[src/rtl/host_uart_initiator.sv]
// Host-side UART command initiator: serialises a command word LSB-byte first and
// optionally collects a response word, reporting timeout or framing errors.
module host_uart_initiator #(
  parameter int CLK_FREQ       = 25000000,
  parameter int BIT_RATE       = 115200,
  parameter int WORD_SIZE_BY   = 4,
  parameter int TIMEOUT_CYCLES = 1000000
) (
  input  logic                      clk,
  input  logic                      reset,
  input  logic                      cmd_valid,
  output logic                      cmd_ready,
  input  logic [8*WORD_SIZE_BY-1:0] cmd_word,
  input  logic                      expect_resp,
  output logic                      tx,
  input  logic                      rx,
  output logic                      resp_valid,
  output logic [8*WORD_SIZE_BY-1:0] resp_word,
  output logic                      timeout,
  output logic                      frame_err
);
  localparam int CPB = CLK_FREQ / BIT_RATE;
  localparam int WW  = 8 * WORD_SIZE_BY;
  localparam int CW  = $clog2(CPB);
  localparam int TW  = $clog2(TIMEOUT_CYCLES + 1);
  localparam int BW  = (WORD_SIZE_BY > 1) ? $clog2(WORD_SIZE_BY) : 1;

  typedef enum logic [2:0] {
    IDLE, TX_START, TX_DATA, TX_STOP, RX_WAIT, RX_START, RX_DATA, RX_STOP
  } state_t;

  state_t        state, state_n;
  logic [CW-1:0] cnt;
  logic [2:0]    bit_idx;
  logic [BW-1:0] byte_idx;
  logic [TW-1:0] to_cnt;
  logic [WW-1:0] tx_sh, rx_sh;
  logic          exp_q, tx_q;
  logic          rx_meta, rx_sync, rx_prev;
  logic          bit_end, half_end, last_bit, last_byte, rx_fall, to_hit;

  assign bit_end   = (cnt == CW'(CPB - 1));
  assign half_end  = (cnt == CW'(CPB / 2 - 1));
  assign last_bit  = (bit_idx == 3'd7);
  assign last_byte = (byte_idx == BW'(WORD_SIZE_BY - 1));
  assign rx_fall   = rx_prev & ~rx_sync;
  assign to_hit    = (to_cnt == TW'(TIMEOUT_CYCLES - 1));
  assign tx        = tx_q;

  always_ff @(posedge clk or posedge reset)
    if (reset) state <= IDLE;
    else       state <= state_n;

  always_comb begin
    state_n   = state;
    cmd_ready = 1'b0;
    case (state)
      IDLE: begin
        cmd_ready = 1'b1;
        if (cmd_valid) state_n = TX_START;
      end
      TX_START: if (bit_end) state_n = TX_DATA;
      TX_DATA:  if (bit_end && last_bit) state_n = TX_STOP;
      TX_STOP:  if (bit_end) state_n = !last_byte ? TX_START : (exp_q ? RX_WAIT : IDLE);
      // a start edge wins over a coincident timeout
      RX_WAIT:  if (rx_fall) state_n = RX_START;
                else if (to_hit) state_n = IDLE;
      RX_START: if (half_end) state_n = rx_sync ? RX_WAIT : RX_DATA;
      RX_DATA:  if (bit_end && last_bit) state_n = RX_STOP;
      RX_STOP:  if (bit_end) state_n = (rx_sync && !last_byte) ? RX_WAIT : IDLE;
      default:  state_n = IDLE;
    endcase
  end

  always_ff @(posedge clk or posedge reset) begin
    if (reset) begin
      cnt        <= '0;
      bit_idx    <= '0;
      byte_idx   <= '0;
      to_cnt     <= '0;
      tx_sh      <= '0;
      rx_sh      <= '0;
      exp_q      <= 1'b0;
      tx_q       <= 1'b1;
      rx_meta    <= 1'b1;
      rx_sync    <= 1'b1;
      rx_prev    <= 1'b1;
      resp_word  <= '0;
      resp_valid <= 1'b0;
      timeout    <= 1'b0;
      frame_err  <= 1'b0;
    end else begin
      rx_meta    <= rx;
      rx_sync    <= rx_meta;
      rx_prev    <= rx_sync;
      resp_valid <= 1'b0;
      timeout    <= 1'b0;
      frame_err  <= 1'b0;
      case (state)
        IDLE: begin
          cnt <= '0;
          if (cmd_valid) begin
            tx_sh    <= cmd_word;
            exp_q    <= expect_resp;
            tx_q     <= 1'b0;
            bit_idx  <= '0;
            byte_idx <= '0;
          end
        end
        // tx_sh shifts once per data bit so the next byte lands at bit 0
        TX_START: begin
          cnt <= bit_end ? '0 : cnt + CW'(1);
          if (bit_end) begin
            tx_q    <= tx_sh[0];
            tx_sh   <= tx_sh >> 1;
            bit_idx <= '0;
          end
        end
        TX_DATA: begin
          cnt <= bit_end ? '0 : cnt + CW'(1);
          if (bit_end) begin
            if (last_bit) begin
              tx_q    <= 1'b1;
              bit_idx <= '0;
            end else begin
              tx_q    <= tx_sh[0];
              tx_sh   <= tx_sh >> 1;
              bit_idx <= bit_idx + 3'd1;
            end
          end
        end
        TX_STOP: begin
          cnt <= bit_end ? '0 : cnt + CW'(1);
          if (bit_end) begin
            if (!last_byte) begin
              byte_idx <= byte_idx + BW'(1);
              tx_q     <= 1'b0;
            end else begin
              byte_idx <= '0;
            end
          end
        end
        RX_WAIT: begin
          cnt <= '0;
          if (rx_fall) to_cnt <= '0;
          else if (to_hit) begin
            timeout  <= 1'b1;
            to_cnt   <= '0;
            byte_idx <= '0;
          end else to_cnt <= to_cnt + TW'(1);
        end
        RX_START: begin
          cnt <= half_end ? '0 : cnt + CW'(1);
          if (half_end) bit_idx <= '0;
        end
        RX_DATA: begin
          cnt <= bit_end ? '0 : cnt + CW'(1);
          if (bit_end) begin
            rx_sh   <= {rx_sync, rx_sh[WW-1:1]};
            bit_idx <= bit_idx + 3'd1;
          end
        end
        RX_STOP: begin
          cnt <= bit_end ? '0 : cnt + CW'(1);
          if (bit_end) begin
            if (!rx_sync) begin
              frame_err <= 1'b1;
              byte_idx  <= '0;
            end else if (last_byte) begin
              resp_word  <= rx_sh;
              resp_valid <= 1'b1;
              byte_idx   <= '0;
            end else begin
              byte_idx <= byte_idx + BW'(1);
            end
          end
        end
        default: cnt <= '0;
      endcase
    end
  end
endmodule

[config.mk]
export PLATFORM = ihp-sg13g2
export DESIGN_NAME = host_uart_initiator
export DESIGN_NICKNAME = d
export VERILOG_FILES = /design/src/rtl/host_uart_initiator.sv
export SDC_FILE = /design/constraint.sdc
export NUM_CORES = 1
export LEC_CHECK = 0
export ABC_AREA = 1
export ABC_CLOCK_PERIOD_IN_PS = 3000
export BUFFER_PORTS_ARGS = -buffer_cell sg13g2_buf_2
export CAP_MARGIN = 20
export CORE_MARGIN = 30
export CORE_UTILIZATION = 40
export CTS_CLUSTER_DIAMETER = 40
export DETAILED_ROUTE_END_ITERATION = 16
export HOLD_SLACK_MARGIN = 0.02
export SLEW_MARGIN = 0
export SYNTH_ARGS = -nofsm -noshare
export SYNTH_HDL_FRONTEND = slang
export SYNTH_SLANG_ARGS = --single-unit
[constraint.sdc]
create_clock -name clk -period 3 [get_ports clk]
set_clock_uncertainty 0.2 [all_clocks]
set_input_delay 0.15 -clock clk [delete_from_list [all_inputs] [get_ports clk]]
set_output_delay 0.15 -clock clk [all_outputs]
set_load 0.03 [all_outputs]
==> results of run 1 <==
-- where the power goes --
part           internal [W]  total [W]  switching, W
clock network       0.00159    0.00224      0.000653
registers           0.00246    0.00246   0.000000733
logic             0.0000468  0.0000876     0.0000407
total               0.00409    0.00479      0.000695
-- worst min-delay path by stage --
stage | end | slack (ns) | depth (start not counted) | from
3_5_place_dp | rx_sync | -0.01 | 0 | rx_meta
4_1_cts | rx_meta | 0.06 | 3 | rx
2_1_floorplan | rx_sync | -0.02 | 0 | rx_meta
6_report | rx_prev | 0.06 | 0 | rx_sync
5_1_grt | rx_meta | 0.07 | 3 | rx
3_3_place_gp | rx_sync | -0.01 | 0 | rx_meta
-- kinds of logic (layout without fill, tap and decap cells) --
logic type	count (synthesis)	after routing	share of synthesized area, %
buf+inv	150	355	7.670
mux	3	3	0.4745
simple gates	269	269	18.58
flops	140	140	59.78
compound gates	168	168	13.36
xor+xnor	1	1	0.1265
-- area by class of cell --
type                    instances  area [µm²]  share of cell area (%)
multi-input cells             441        3734                   25.65
flip-flops and latches        140        6858                   47.12
clock buffers                  49        1504                   10.33
clock inverters                12       65.32                  0.4488
inverters                     118       645.9                   4.438
repair buffers                176        1747                   12.00
-- per-stage QoR --
stage	setup slack [ns]	std cells	hold slack, ns
floorplan	0.05290	731	-0.01642
global route	0.6465	936	0.06939
finish	0.8533	936	0.06177
detailed placement	0.8740	838	-0.01146
CTS	0.8659	936	0.05773
global placement	0.9366	838	-0.01228
-- cell usage in the layout, fill, tap and decap left out --
| cell type | synthesis | final |
|---|---|---|
| sg13g2_dfrbpq_1 | 140 | 140 |
| sg13g2_nand2_1 | 132 | 132 |
| sg13g2_inv_1 | 116 | 128 |
| sg13g2_o21ai_1 | 115 | 115 |
| sg13g2_buf_2 | 1 | 74 |
| sg13g2_nor2_1 | 70 | 70 |
| sg13g2_buf_1 | 31 | 65 |
| sg13g2_a21oi_1 | 50 | 50 |
| sg13g2_dlygate4sd3_1 | 0 | 37 |
| sg13g2_buf_8 | 0 | 33 |
| sg13g2_nor3_1 | 20 | 20 |
| sg13g2_nand3_1 | 18 | 18 |
| sg13g2_buf_16 | 0 | 16 |
| sg13g2_nor2b_1 | 7 | 7 |
| sg13g2_nor4_1 | 7 | 7 |
| sg13g2_nand4_1 | 5 | 5 |
| sg13g2_nand2_2 | 3 | 3 |
| sg13g2_nor3_2 | 3 | 3 |
| sg13g2_nor2_2 | 3 | 3 |
| sg13g2_mux2_1 | 3 | 3 |
| sg13g2_inv_2 | 2 | 2 |
| sg13g2_a22oi_1 | 2 | 2 |
| sg13g2_xnor2_1 | 1 | 1 |
| sg13g2_nand3b_1 | 1 | 1 |
| sg13g2_a221oi_1 | 1 | 1 |
-- sequential cells by signal, indices dropped and copies added (netlist names), 2 cells and up --
register   count
to_cnt        20
cnt            8
resp_word     32
byte_idx       2
state          3
tx_sh         32
bit_idx        3
rx_sh         32
-- repair_timing --
item,4_1_cts,5_1_grt
endpoints found under the setup margin,0,0
hold buffers,37,0
setup buffers,0,0
endpoints found under the hold margin,37,0
-- routing by layer --
layer / routed length (µm) / GRT usage [%]
Metal5: 5 / 0
Metal4: 267 / 0
Metal3: 9388 / 8.899
Metal2: 10220 / 12.24
-- worst max-delay path: stages (launching register included) --
cell and delay [ns]:
sg13g2_dfrbpq_1 0.19, sg13g2_inv_1 0.05, sg13g2_nor4_1 0.16, sg13g2_nand2_1 0.20, sg13g2_inv_1 0.10, sg13g2_nor2_1 0.09, sg13g2_nor4_1 0.44, sg13g2_buf_1 0.26
sg13g2_buf_1 0.20, sg13g2_nand2_1 0.08, sg13g2_o21ai_1 0.04
==> impl_results.rst, run 1 <==
.. list-table::
   :header-rows: 1

   * - Metric
     - Value
   * - Seq/Total Area, Yosys
     - ~60%
   * - Wire length after detailed routing
     - 19890 µm
   * - WL/cell
     - 21.25 µm
   * - Launching point of the worst reg2reg path
     - cnt[3]
   * - Share of final-layout standard cells stronger than drive strength 1
     - 14.32%
   * - Net count of the finished layout
     - 963
   * - Placer's final routability congestion estimate
     - slightly above 0.5
   * - TNS Setup
     - 0 ns
   * - Violated checks
     - max-fanout violations
   * - Crit path arrival time
     - roughly 2.2 ns
   * - Fill cell total of the finished layout
     - 1582
   * - Clock Tree Buf Depth
     - 3
   * - End of the critical path
     - tx_sh[23]
   * - Placed standard-cell area
     - 12380 µm²
   * - Flops & latches, synth
     - 140
   * - Top FF cell, synth
     - sg13g2_dfrbpq_1
   * - Top post-synthesis cells by area
     - sg13g2_dfrbpq_1 60%, sg13g2_o21ai_1 9.1%, sg13g2_nand2_1 8.4%
   * - Drt initial violations
     - 246
   * - Final hold vios
     - 0
   * - Core area
     - 28100 µm²
   * - Via/cell ratio
     - approximately 5.6
   * - Synth warn
     - 1
   * - Horizontal extent of the die
     - approximately 230 µm
   * - Total overflow reported by the global router
     - 0
   * - Cell type with the largest total area after synthesis
     - sg13g2_dfrbpq_1
   * - Highest Clock Rate
     - 465.8 MHz
   * - Worst-case register-to-register setup slack
     - about 0.85 ns
   * - Final critical path time including I/O delays and setup
     - 2.147 ns
   * - Pre-antenna DRT Iters
     - 4
   * - Post-synthesis average cell area
     - 15.69 µm²
   * - Class of the tightest hold or removal check
     - reg2reg
   * - Post-route DRC violation count
     - 0
   * - Unrepaired setup endpoints after global routing
     - false
   * - Number of CTS-inserted buffers
     - 49
   * - Critical Path Source
     - cnt[3]
   * - Count of instances resized after the clock tree is built
     - 0
   * - Layout overhead on the synthesized area
     - 26.87%
   * - Rows
     - 44
   * - Largest fanout on the critical path
     - 8
   * - Die footprint
     - 52600 µm²
   * - Library cell with the highest instance count after synthesis
     - sg13g2_dfrbpq_1
   * - Antenna diode count
     - 0
   * - Kind of start point of the critical path
     - flip-flop
   * - Total power density per cell area
     - 328.9 nW/µm²
   * - Data required time at the worst endpoint
     - 3.03 ns
   * - Placed wire-length estimate
     - about 14000 µm
   * - Setup-violating endpoint count in the final report
     - 0
   * - Synthesized net count
     - 768
   * - Crit path capture type
     - flip-flop
   * - Die outline height
     - 229.4 µm
   * - Max-cap viol count
     - 0
   * - Vias in the first global route
     - approximately 5200
   * - Cell at the root of the clock tree
     - sg13g2_buf_8
   * - Total non-filler cell area in the finished layout
     - 14560 µm²
   * - Num Clock Sinks
     - 140
   * - Worst-Skew Late Latency
     - 0.37 ns
   * - Number of max-fanout violations in the final report
     - 1
   * - Share of the clock period used by the worst path
     - between 70% and 80%
   * - Area share of the leading cell type in the synthesized netlist
     - 59.78%
   * - Result of the run
     - finished, violations left
   * - IO Pins
     - between 70 and 80
   * - Overall Power
     - 0.004787 W
   * - Number of routed nets with antenna violations
     - 0
   * - Reg2Reg Capture Point
     - tx_sh[23]
   * - Post-synthesis instance total
     - ~730
   * - Synthesized area
     - 11470 µm²
   * - GRT Total Usage
     - under 10%
   * - Worst setup path category
     - reg2reg
   * - Largest net degree at the start of global routing
     - 17
   * - Worst Reg2Reg Path Length in Cells
     - 10
   * - Actual transition at the worst max-transition pin
     - 0.4945 ns
   * - First-pass GRT wire length
     - roughly 32000 µm
   * - Clk slew on worst S/H paths
     - 0.03 ns
   * - Top post-synthesis cells by count
     - 140 x sg13g2_dfrbpq_1, 132 x sg13g2_nand2_1, 116 x sg13g2_inv_1
   * - DR vias
     - 5213
   * - Initial antenna violation count
     - 0
   * - Maximum vdd drop
     - 0.004138 V
   * - Count of final max-slew check failures
     - 0
   * - Leakage component of the power
     - approximately 940 nW
   * - TritonCTS clock tree
     - done
   * - Core utilization of the finished layout
     - 51.79%
   * - Port-buffer cells
     - 73
   * - Max-slew headroom at the worst pin
     - 80.28%
   * - Tap cells
     - 0
   * - CTS H-Tree Depth
     - 5
   * - Initial Util
     - 40.83%
   * - Post-synthesis cell type count
     - 22
(Power assumes the default switching activity.)
==> inputs of run 2 (changes only) <==
Settings changed: ABC_AREA 1 to 0, ABC_CLOCK_PERIOD_IN_PS 3000 to 1900.
Clock period 3 ns to 1.9 ns, I/O delays scaled along.
==> run 2 against run 1 <==
  * The flow still finishes with violations (max-fanout violations)
  * Combinational power up 44%
  * Hold slack better by 0.046 ns
  * Worst setup slack got worse by 0.69 ns
  * Power grew 60%
  * Critical path type unchanged
  * Largest power group unchanged
  * Routed wire length grew 3.2%
  * Fmax grew 24%
  * Critical path depth decreased by 1
  * Area after synthesis up 4.4%
  * Sequential power up 61%
  * Design area rose by 1.9%
  * Final cell count shrank 20%
==> impl_results.rst, run 2 <==
.. list-table::
   :header-rows: 1

   * - Metric
     - Value
   * - Total of hold buffers inserted after clock tree synthesis
     - 39 (was 37)
   * - Number of max-fanout violations in the final report
     - 1 (unchanged)
   * - Class of the tightest hold or removal check
     - reg2reg (unchanged)
   * - Die footprint
     - 54300 µm² (was 52600 µm²)
   * - Rows
     - 45 (was 44)
   * - Num Clock Sinks
     - 140 (unchanged)
   * - Critical path's largest stage delay
     - 0.23 ns (was 0.44 ns)
   * - Violated checks
     - max-fanout violations (unchanged)
   * - TNS Setup
     - 0 ns (unchanged)
   * - GRT Total Usage
     - 5.113% (was 5.204%)
   * - Total overflow reported by the global router
     - 0 (unchanged)
   * - Synthesized net count
     - 587 (was 768)
   * - Combinational family with the most area after synthesis
     - multiplexers (was simple AND/OR/NAND/NOR gates)
   * - Unrepaired setup endpoints after global routing
     - false (unchanged)
   * - Family with the most delay on the worst path
     - buffers and inverters (was simple AND/OR/NAND/NOR gates)
   * - Setup-violating endpoint count in the final report
     - 0 (unchanged)
   * - Layout overhead on the synthesized area
     - 23.86% (was 26.87%)
   * - Worst-Skew Late Latency
     - 0.37 ns (about the same)
   * - Area share of the leading cell type in the synthesized netlist
     - 57.27% (was 59.78%)
   * - Core area
     - 29310 µm² (was 28100 µm²)
   * - Clk slew on worst S/H paths
     - 0.03 ns (about the same)
   * - Seq/Total Area, Yosys
     - 57.27% (was 59.78%)
   * - Final critical path time including I/O delays and setup
     - 1.733 ns (was 2.147 ns)
   * - Xor/xnor share of the synthesized area
     - 1.455% (was 0.1265%)
   * - Number of CTS-inserted buffers
     - 49 (unchanged)
   * - Actual transition at the worst max-transition pin
     - 0.2778 ns (was 0.4945 ns)
   * - Top post-synthesis cells by count
     - 140 x sg13g2_dfrbpq_1, 131 x sg13g2_mux2_1, 33 x sg13g2_o21ai_1 (was 140 x sg13g2_dfrbpq_1, 132 x sg13g2_nand2_1, 116 x sg13g2_inv_1)
   * - Highest Clock Rate
     - 576.9 MHz (was 465.8 MHz)
   * - DR vias
     - 4637 (was 5213)
   * - Maximum vdd drop
     - 0.02986 V (was 0.004138 V)
   * - Data required time at the worst endpoint
     - 1.94 ns (was 3.03 ns)
   * - Placer's final routability congestion estimate
     - 0.5269 (was 0.5117)
   * - Proportion of power drawn by flip-flops and latches
     - 51.9% (was 51.3%)
   * - Multiplexer fraction of the synthesized cell area
     - 19.85% (was 0.4745%)
   * - Metal2 WL
     - 10630 µm (was 10220 µm)
   * - Library cell with the highest instance count after synthesis
     - sg13g2_dfrbpq_1 (unchanged)
   * - WL/cell
     - 27.55 µm (was 21.25 µm)
   * - Die outline height
     - 233.0 µm (was 229.4 µm)
   * - Kind of start point of the critical path
     - flip-flop (unchanged)
   * - Synthesized area
     - 11980 µm² (was 11470 µm²)
   * - IO Pins
     - 74 (unchanged)
   * - Max-slew headroom at the worst pin
     - 88.92% (was 80.28%)
   * - Antenna diode count
     - 0 (unchanged)
   * - Largest net degree at the start of global routing
     - 17 (unchanged)
   * - Placed wire-length estimate
     - 14980 µm (was 14420 µm)
   * - Drt initial violations
     - 145 (was 246)
   * - Fraction of the mapped netlist area in compound gates
     - 5.620% (was 13.36%)
   * - Post-synthesis instance total
     - 550 (was 731)
   * - Share of the clock period used by the worst path
     - 91.23% (was 71.56%)
   * - Area taken by flip-flops and latches
     - 6858 µm² (unchanged)
   * - First-pass GRT wire length
     - 32740 µm (was 31660 µm)
   * - Total non-filler cell area in the finished layout
     - 14830 µm² (was 14560 µm²)
   * - CTS H-Tree Depth
     - 5 (unchanged)
   * - Clock Tree Buf Depth
     - 3 (unchanged)
   * - Initial antenna violation count
     - 0 (unchanged)
   * - Worst setup path category
     - reg2reg (unchanged)
   * - WP buf/inv
     - 5 (was 4)
   * - Port-buffer cells
     - 73 (unchanged)
   * - Post-synthesis cell type count
     - 32 (was 22)
   * - Worst path slowest cell
     - sg13g2_dfrbpq_1 (was sg13g2_nor4_1)
   * - Switching Power
     - 0.001090 W (was 0.0006947 W)
   * - TritonCTS clock tree
     - done (unchanged)
   * - Final hold vios
     - 0 (unchanged)
   * - Tap cells
     - 0 (unchanged)
   * - Net count of the finished layout
     - 772 (was 963)
   * - Via/cell ratio
     - 6.224 (was 5.569)
   * - Post-route DRC violation count
     - 0 (unchanged)
   * - Fill cell total of the finished layout
     - 1573 (was 1582)
   * - Buffer count from post-CTS setup fixing
     - 0 (unchanged)
   * - Post-synthesis average cell area
     - 21.77 µm² (was 15.69 µm²)
   * - Most common cell after layout, fill and taps aside
     - sg13g2_dfrbpq_1 (unchanged)
   * - Total power density per cell area
     - 515.0 nW/µm² (was 328.9 nW/µm²)
   * - Top FF cell, synth
     - sg13g2_dfrbpq_1 (unchanged)
   * - Placed standard-cell area
     - 12630 µm² (was 12380 µm²)
   * - Chain of cells forming the critical path
     - buf_2 > nand2b_1 > a21oi_1 > buf_2 > buf_2 > buf_1 > buf_1 > mux2_1 > mux2_1 (was inv_1 > nor4_1 > nand2_1 > inv_1 > nor2_1 > nor4_1 > buf_1 > buf_1 > nand2_1 > o21ai_1)
   * - Synth warn
     - 1 (unchanged)
   * - Fraction of power spent switching nets
     - 14.27% (was 14.51%)
   * - Pre-antenna DRT Iters
     - 5 (was 4)
   * - Crit path arrival time
     - 1.78 ns (was 2.18 ns)
   * - Biggest regs
     - resp_word: 32 flops, rx_sh: 32 flops, tx_sh: 32 flops (unchanged)
   * - Leakage component of the power
     - 1024 nW (was 944.2 nW)
   * - Metal4 wire length
     - 399 µm (was 267 µm)
   * - Most frequent cells in the layout
     - 140 x sg13g2_dfrbpq_1, 131 x sg13g2_mux2_1, 83 x sg13g2_buf_2 (was 140 x sg13g2_dfrbpq_1, 132 x sg13g2_nand2_1, 128 x sg13g2_inv_1)
   * - Number of routed nets with antenna violations
     - 0 (unchanged)
   * - Max-cap viol count
     - 0 (unchanged)
   * - Clock share of power
     - 46.4% (was 46.9%)
   * - Horizontal extent of the die
     - 233.0 µm (was 229.4 µm)
   * - Top post-synthesis cells by area
     - sg13g2_dfrbpq_1 57%, sg13g2_mux2_1 20%, sg13g2_o21ai_1 2.5% (was sg13g2_dfrbpq_1 60%, sg13g2_o21ai_1 9.1%, sg13g2_nand2_1 8.4%)
   * - Cell-internal power
     - 0.006547 W (was 0.004092 W)
   * - Metal3 WL post-DR
     - 9463 µm (was 9388 µm)
   * - Most used cell, CP
     - sg13g2_buf_2
   * - Combinational group share of total power
     - 1.6% (was 1.8%)
   * - Initial Util
     - 40.85% (was 40.83%)
   * - Cell type with the largest total area after synthesis
     - sg13g2_dfrbpq_1 (unchanged)
   * - Largest fanout on the critical path
     - 8 (unchanged)
   * - Crit path capture type
     - flip-flop (unchanged)
   * - Simple-Gate Fraction of Synth Area
     - 10.88% (was 18.58%)
   * - Flops & latches, synth
     - 140 (unchanged)
   * - Vias in the first global route
     - 5060 (was 5216)
   * - Share of final-layout standard cells stronger than drive strength 1
     - 18.39% (was 14.32%)
   * - Count of final max-slew check failures
     - 0 (unchanged)
   * - Count of instances resized after the clock tree is built
     - 0 (unchanged)
   * - Result of the run
     - finished, violations left (unchanged)
   * - Multi-input combinational cell area
     - 4527 µm² (was 3734 µm²)
   * - Cell at the root of the clock tree
     - sg13g2_buf_8 (unchanged)
   * - Wire length after detailed routing
     - 20520 µm (was 19890 µm)
==> run 2: changes by cell type in the layout (fill, tap and decap cells not counted), sizes merged, moves of 8 or more <==
cell,delta
and4,+9
mux2,+128
nand4,+8
inv,-105
o21ai,-82
nand2,-112
xor2,+9
nand2b,+12
nor2,-46
a21oi,-30
nor3,-17
and2,+8
==> run 2: worst reg2reg max path: stages, from the launching register on <==
cell and delay [ns]:
sg13g2_dfrbpq_1 0.23, sg13g2_buf_2 0.14, sg13g2_nand2b_1 0.14, sg13g2_a21oi_1 0.10
sg13g2_buf_2 0.13, sg13g2_buf_2 0.10, sg13g2_buf_1 0.19, sg13g2_buf_1 0.12
sg13g2_mux2_1 0.16, sg13g2_mux2_1 0.11
==> run 2: per-layer routing <==
metal / up-vias / share of wire (%) / track usage [%]
Metal1: 2441 / - / -
Metal2: 2106 / 52 / 12.08
Metal3: 88 / 46 / 8.683
Metal4: 2 / 1.9 / 0.03202
Metal5: - / 0.14 / 0
==> run 2: path summary, 6_finish.rpt <==
check	slack [ns]	cells past startpoint	start	end
max	0.17	9	state[0]	tx_sh[12]
min	0.11	0	rx_sync	rx_prev
max reg2reg	0.17	9	state[0]	tx_sh[12]
min reg2reg	0.11	0	rx_sync	rx_prev
max in group asynchronous	0.83	5	reset	resp_valid
min in group asynchronous	0.19	3	reset	rx_sh[15]
==> run 2: logic make-up after synthesis <==
group / count (synthesis)
simple gates: 141
flops: 140
mux: 131
compound gates: 68
buf+inv: 58
xor+xnor: 12
==> run 2: through the flow <==
step / cells / worst slack (ns) / util (%) / hold WS (ns) / total power, W
global route: 745 / 0.02536 / 50.60 / 0.1237 / 0.007853
finish: 745 / 0.1666 / 50.60 / 0.1082 / 0.007638
CTS: 745 / 0.1666 / 50.60 / 0.1118 / 0.007692
detailed placement: 645 / 0.1808 / 43.08 / -0.01436 / 0.004078
global placement: 644 / 0.2406 / 43.05 / -0.01453 / 0.004076
floorplan: 550 / 0.1763 / - / -0.05416 / 0.004035
==> run 2: final cells by class <==
class / instances / area share, %
sequential: 140 / 46.24
multi-input combinational: 352 / 30.52
timing repair buffer: 179 / 12.16
clock buffer: 49 / 10.14
inverter: 13 / 0.5015
clock inverter: 12 / 0.4404
==> run 2: power groups by stage <==
stage | Sequential [W] | Clock [W] | Combinational [W]
CTS | 0.00397 | 0.00360 | 0.000127
global route | 0.00397 | 0.00375 | 0.000137
global placement | 0.00400 | 0 | 0.0000771
finish | 0.00397 | 0.00354 | 0.000126
detailed placement | 0.00400 | 0 | 0.0000793
floorplan | 0.00400 | 0 | 0.0000301
==> inputs of run 3 (changes only) <==
Settings changed: ABC_CLOCK_PERIOD_IN_PS 1900 to 2150, CORE_UTILIZATION 40 to 60, GPL_TIMING_DRIVEN set to 0, PLACE_DENSITY set to 0.84.
Clock period 1.9 ns to 2.15 ns, I/O delays scaled along.
==> run 3 against run 2 <==
  * The flow still finishes with violations (max-fanout violations)
  * Count of clock-buffer cells in the layout stayed put
  * Via count is 7.9% higher
  * Global-route usage up 2.7 points
  * Register-to-register slack hardly changed
  * Largest cell class unchanged
  * Largest power group unchanged
==> impl_results.rst, run 3 (synthesis gave the netlist of run 2 again) <==
.. list-table::
   :header-rows: 1

   * - Metric
     - Value
   * - TritonCTS clock tree
     - done (unchanged)
   * - Clock Tree Buf Depth
     - 3 (unchanged)
   * - Violated checks
     - max-fanout violations (unchanged)
   * - Antenna diode count
     - 0 (unchanged)
   * - Core utilization of the finished layout
     - 77.29% (was 50.60%)
   * - Class of the tightest hold or removal check
     - reg2reg (unchanged)
   * - Vias in the first global route
     - 5191 (was 5060)
   * - Largest net degree at the start of global routing
     - 17 (unchanged)
   * - Post-route DRC violation count
     - 0 (unchanged)
   * - Share of final-layout standard cells stronger than drive strength 1
     - 19.82% (was 18.39%)
   * - IO Pins
     - 74 (unchanged)
   * - Largest fanout on the critical path
     - 8 (unchanged)
   * - Worst setup path category
     - reg2reg (unchanged)
   * - Clk slew on worst S/H paths
     - 0.03 ns (about the same)
   * - Drt initial violations
     - 342 (was 145)
   * - Most frequent cells in the layout
     - 140 x sg13g2_dfrbpq_1, 131 x sg13g2_mux2_1, 84 x sg13g2_buf_2 (was 140 x sg13g2_dfrbpq_1, 131 x sg13g2_mux2_1, 83 x sg13g2_buf_2)
   * - Result of the run
     - finished, violations left (unchanged)
   * - Worst hold-check slack
     - 0.09136 ns (was 0.1082 ns)
   * - Final hold vios
     - 0 (unchanged)
   * - Most common cell after layout, fill and taps aside
     - sg13g2_dfrbpq_1 (unchanged)
   * - Placed standard-cell area
     - 12980 µm² (was 12630 µm²)
   * - Wire length after detailed routing
     - 23340 µm (was 20520 µm)
   * - Placed wire-length estimate
     - 15500 µm (was 14980 µm)
   * - Max-slew headroom at the worst pin
     - 87.92% (was 88.92%)
   * - Layout overhead on the synthesized area
     - 26.95% (was 23.86%)
   * - Final critical path time including I/O delays and setup
     - 1.996 ns (was 1.733 ns)
   * - Worst-Skew Late Latency
     - 0.37 ns (about the same)
   * - Die footprint
     - 40510 µm² (was 54300 µm²)
   * - CTS H-Tree Depth
     - 5 (unchanged)
   * - Actual transition at the worst max-transition pin
     - 0.3029 ns (was 0.2778 ns)
   * - Kind of start point of the critical path
     - flip-flop (unchanged)
   * - Number of routed nets with antenna violations
     - 0 (unchanged)
   * - Fill cell total of the finished layout
     - 687 (was 1573)
   * - Horizontal extent of the die
     - 201.3 µm (was 233.0 µm)
   * - Pre-antenna DRT Iters
     - 5 (unchanged)
   * - DR vias
     - 5003 (was 4637)
   * - Crit path arrival time
     - 2.04 ns (was 1.78 ns)
   * - Tap cells
     - 0 (unchanged)
   * - Core area
     - 19670 µm² (was 29310 µm²)
   * - Die outline height
     - 201.3 µm (was 233.0 µm)
   * - Total overflow reported by the global router
     - 0 (unchanged)
   * - Net count of the finished layout
     - 799 (was 772)
   * - Number of max-fanout violations in the final report
     - 1 (unchanged)
   * - WL/cell
     - 30.24 µm (was 27.55 µm)
   * - Data required time at the worst endpoint
     - 2.20 ns (was 1.94 ns)
   * - Num Clock Sinks
     - 140 (unchanged)
   * - Rows
     - 37 (was 45)
   * - Placer's final routability congestion estimate
     - 0.5309 (was 0.5269)
   * - First-pass GRT wire length
     - 35970 µm (was 32740 µm)
   * - Total non-filler cell area in the finished layout
     - 15200 µm² (was 14830 µm²)
   * - Unrepaired setup endpoints after global routing
     - false (unchanged)
   * - Cell at the root of the clock tree
     - sg13g2_buf_8 (unchanged)
   * - Share of the clock period used by the worst path
     - 92.84% (was 91.23%)
   * - Highest Clock Rate
     - 501.0 MHz (was 576.9 MHz)
   * - Count of final max-slew check failures
     - 0 (unchanged)
   * - Initial antenna violation count
     - 0 (unchanged)
   * - Via/cell ratio
     - 6.481 (was 6.224)
   * - Biggest regs
     - resp_word: 32 flops, rx_sh: 32 flops, tx_sh: 32 flops (unchanged)
   * - Initial Util
     - 60.88% (was 40.85%)
   * - Max-cap viol count
     - 0 (unchanged)
   * - Port-buffer cells
     - 73 (unchanged)
   * - Total power density per cell area
     - 447.3 nW/µm² (was 515.0 nW/µm²)
   * - GRT Total Usage
     - 7.766% (was 5.113%)
   * - Maximum vdd drop
     - 0.006768 V (was 0.02986 V)
   * - Worst Reg2Reg Path Length in Cells
     - 10 (was 9)
   * - Leakage component of the power
     - 431.3 nW (was 1024 nW)
   * - Setup-violating endpoint count in the final report
     - 0 (unchanged)
   * - Crit path capture type
     - flip-flop (unchanged)
   * - Number of CTS-inserted buffers
     - 49 (unchanged)
   * - Worst hold path depth
     - 0 (unchanged)
## run 3: cell count changes in the layout (fill, tap and decap cells not counted), sizes merged
cell,delta
buf,+27
## run 3: repair_timing
action / 4_1_cts / 5_1_grt
hold endpoints to repair: 47 / 0
hold buffers: 39 / 0
resized for setup: 0 / 1
endpoints found under the setup margin: 0 / 3
setup buffers: 0 / 2
## run 3: power breakdown
group / internal (W) / switching [W] / total, W
sequential: 0.00350 / 0.00000144 / 0.00351
clock: 0.00222 / 0.000962 / 0.00318
combinational: 0.0000614 / 0.0000525 / 0.000114
## run 3: worst paths after layout
path / slack, ns / start / endpoint
max reg2reg: 0.15 / cnt[6] / rx_sh[28]
min: 0.09 / rx_sync / rx_prev
max: 0.15 / cnt[6] / rx_sh[28]
max in group asynchronous: 0.82 / reset / resp_word[23]
min in group asynchronous: 0.29 / reset / tx_sh[6]
min reg2reg: 0.09 / rx_sync / rx_prev
## run 3: metrics by stage
stage	std cells	setup TNS, ns	power [W]	setup WS (ns)
2_1_floorplan	550	0	0.003566	0.4138
3_3_place_gp	623	-3.118	0.003599	-0.05348
3_5_place_dp	670	0	0.003602	0.2034
4_1_cts	770	0	0.006802	0.1765
5_1_grt	772	0	0.006956	0.05080
6_report	772	0	0.006801	0.1539
## run 3: final cells by class
| type | count | area [µm²] | share of cell area, % |
|---|---|---|---|
| inverters | 13 | 74.39 | 0.4893 |
| multi-input cells | 352 | 4527 | 29.78 |
| flip-flops and latches | 140 | 6858 | 45.11 |
| clock inverters | 12 | 65.32 | 0.4296 |
| clock buffers | 49 | 1504 | 9.894 |
| repair buffers | 161 | 1657 | 10.90 |
| plain buffers | 45 | 517.1 | 3.401 |
## run 3: layer usage
metal | routed length, µm | up-vias | track usage [%]
Metal5 | 0 | - | 0
Metal4 | 1215 | 0 | 0.4885
Metal3 | 9708 | 170 | 11.58
Metal2 | 12420 | 2332 | 19.97
Metal1 | - | 2501 | -
## run 3: worst max-delay path, cell delays in order, from the launching register on
cell and delay, ns:
sg13g2_dfrbpq_1 0.20, sg13g2_nand3b_1 0.14, sg13g2_buf_1 0.10, sg13g2_nor4_1 0.17
sg13g2_buf_2 0.14, sg13g2_buf_1 0.18, sg13g2_nand3_1 0.15, sg13g2_buf_4 0.13
sg13g2_buf_4 0.09, sg13g2_buf_1 0.19, sg13g2_mux2_1 0.19
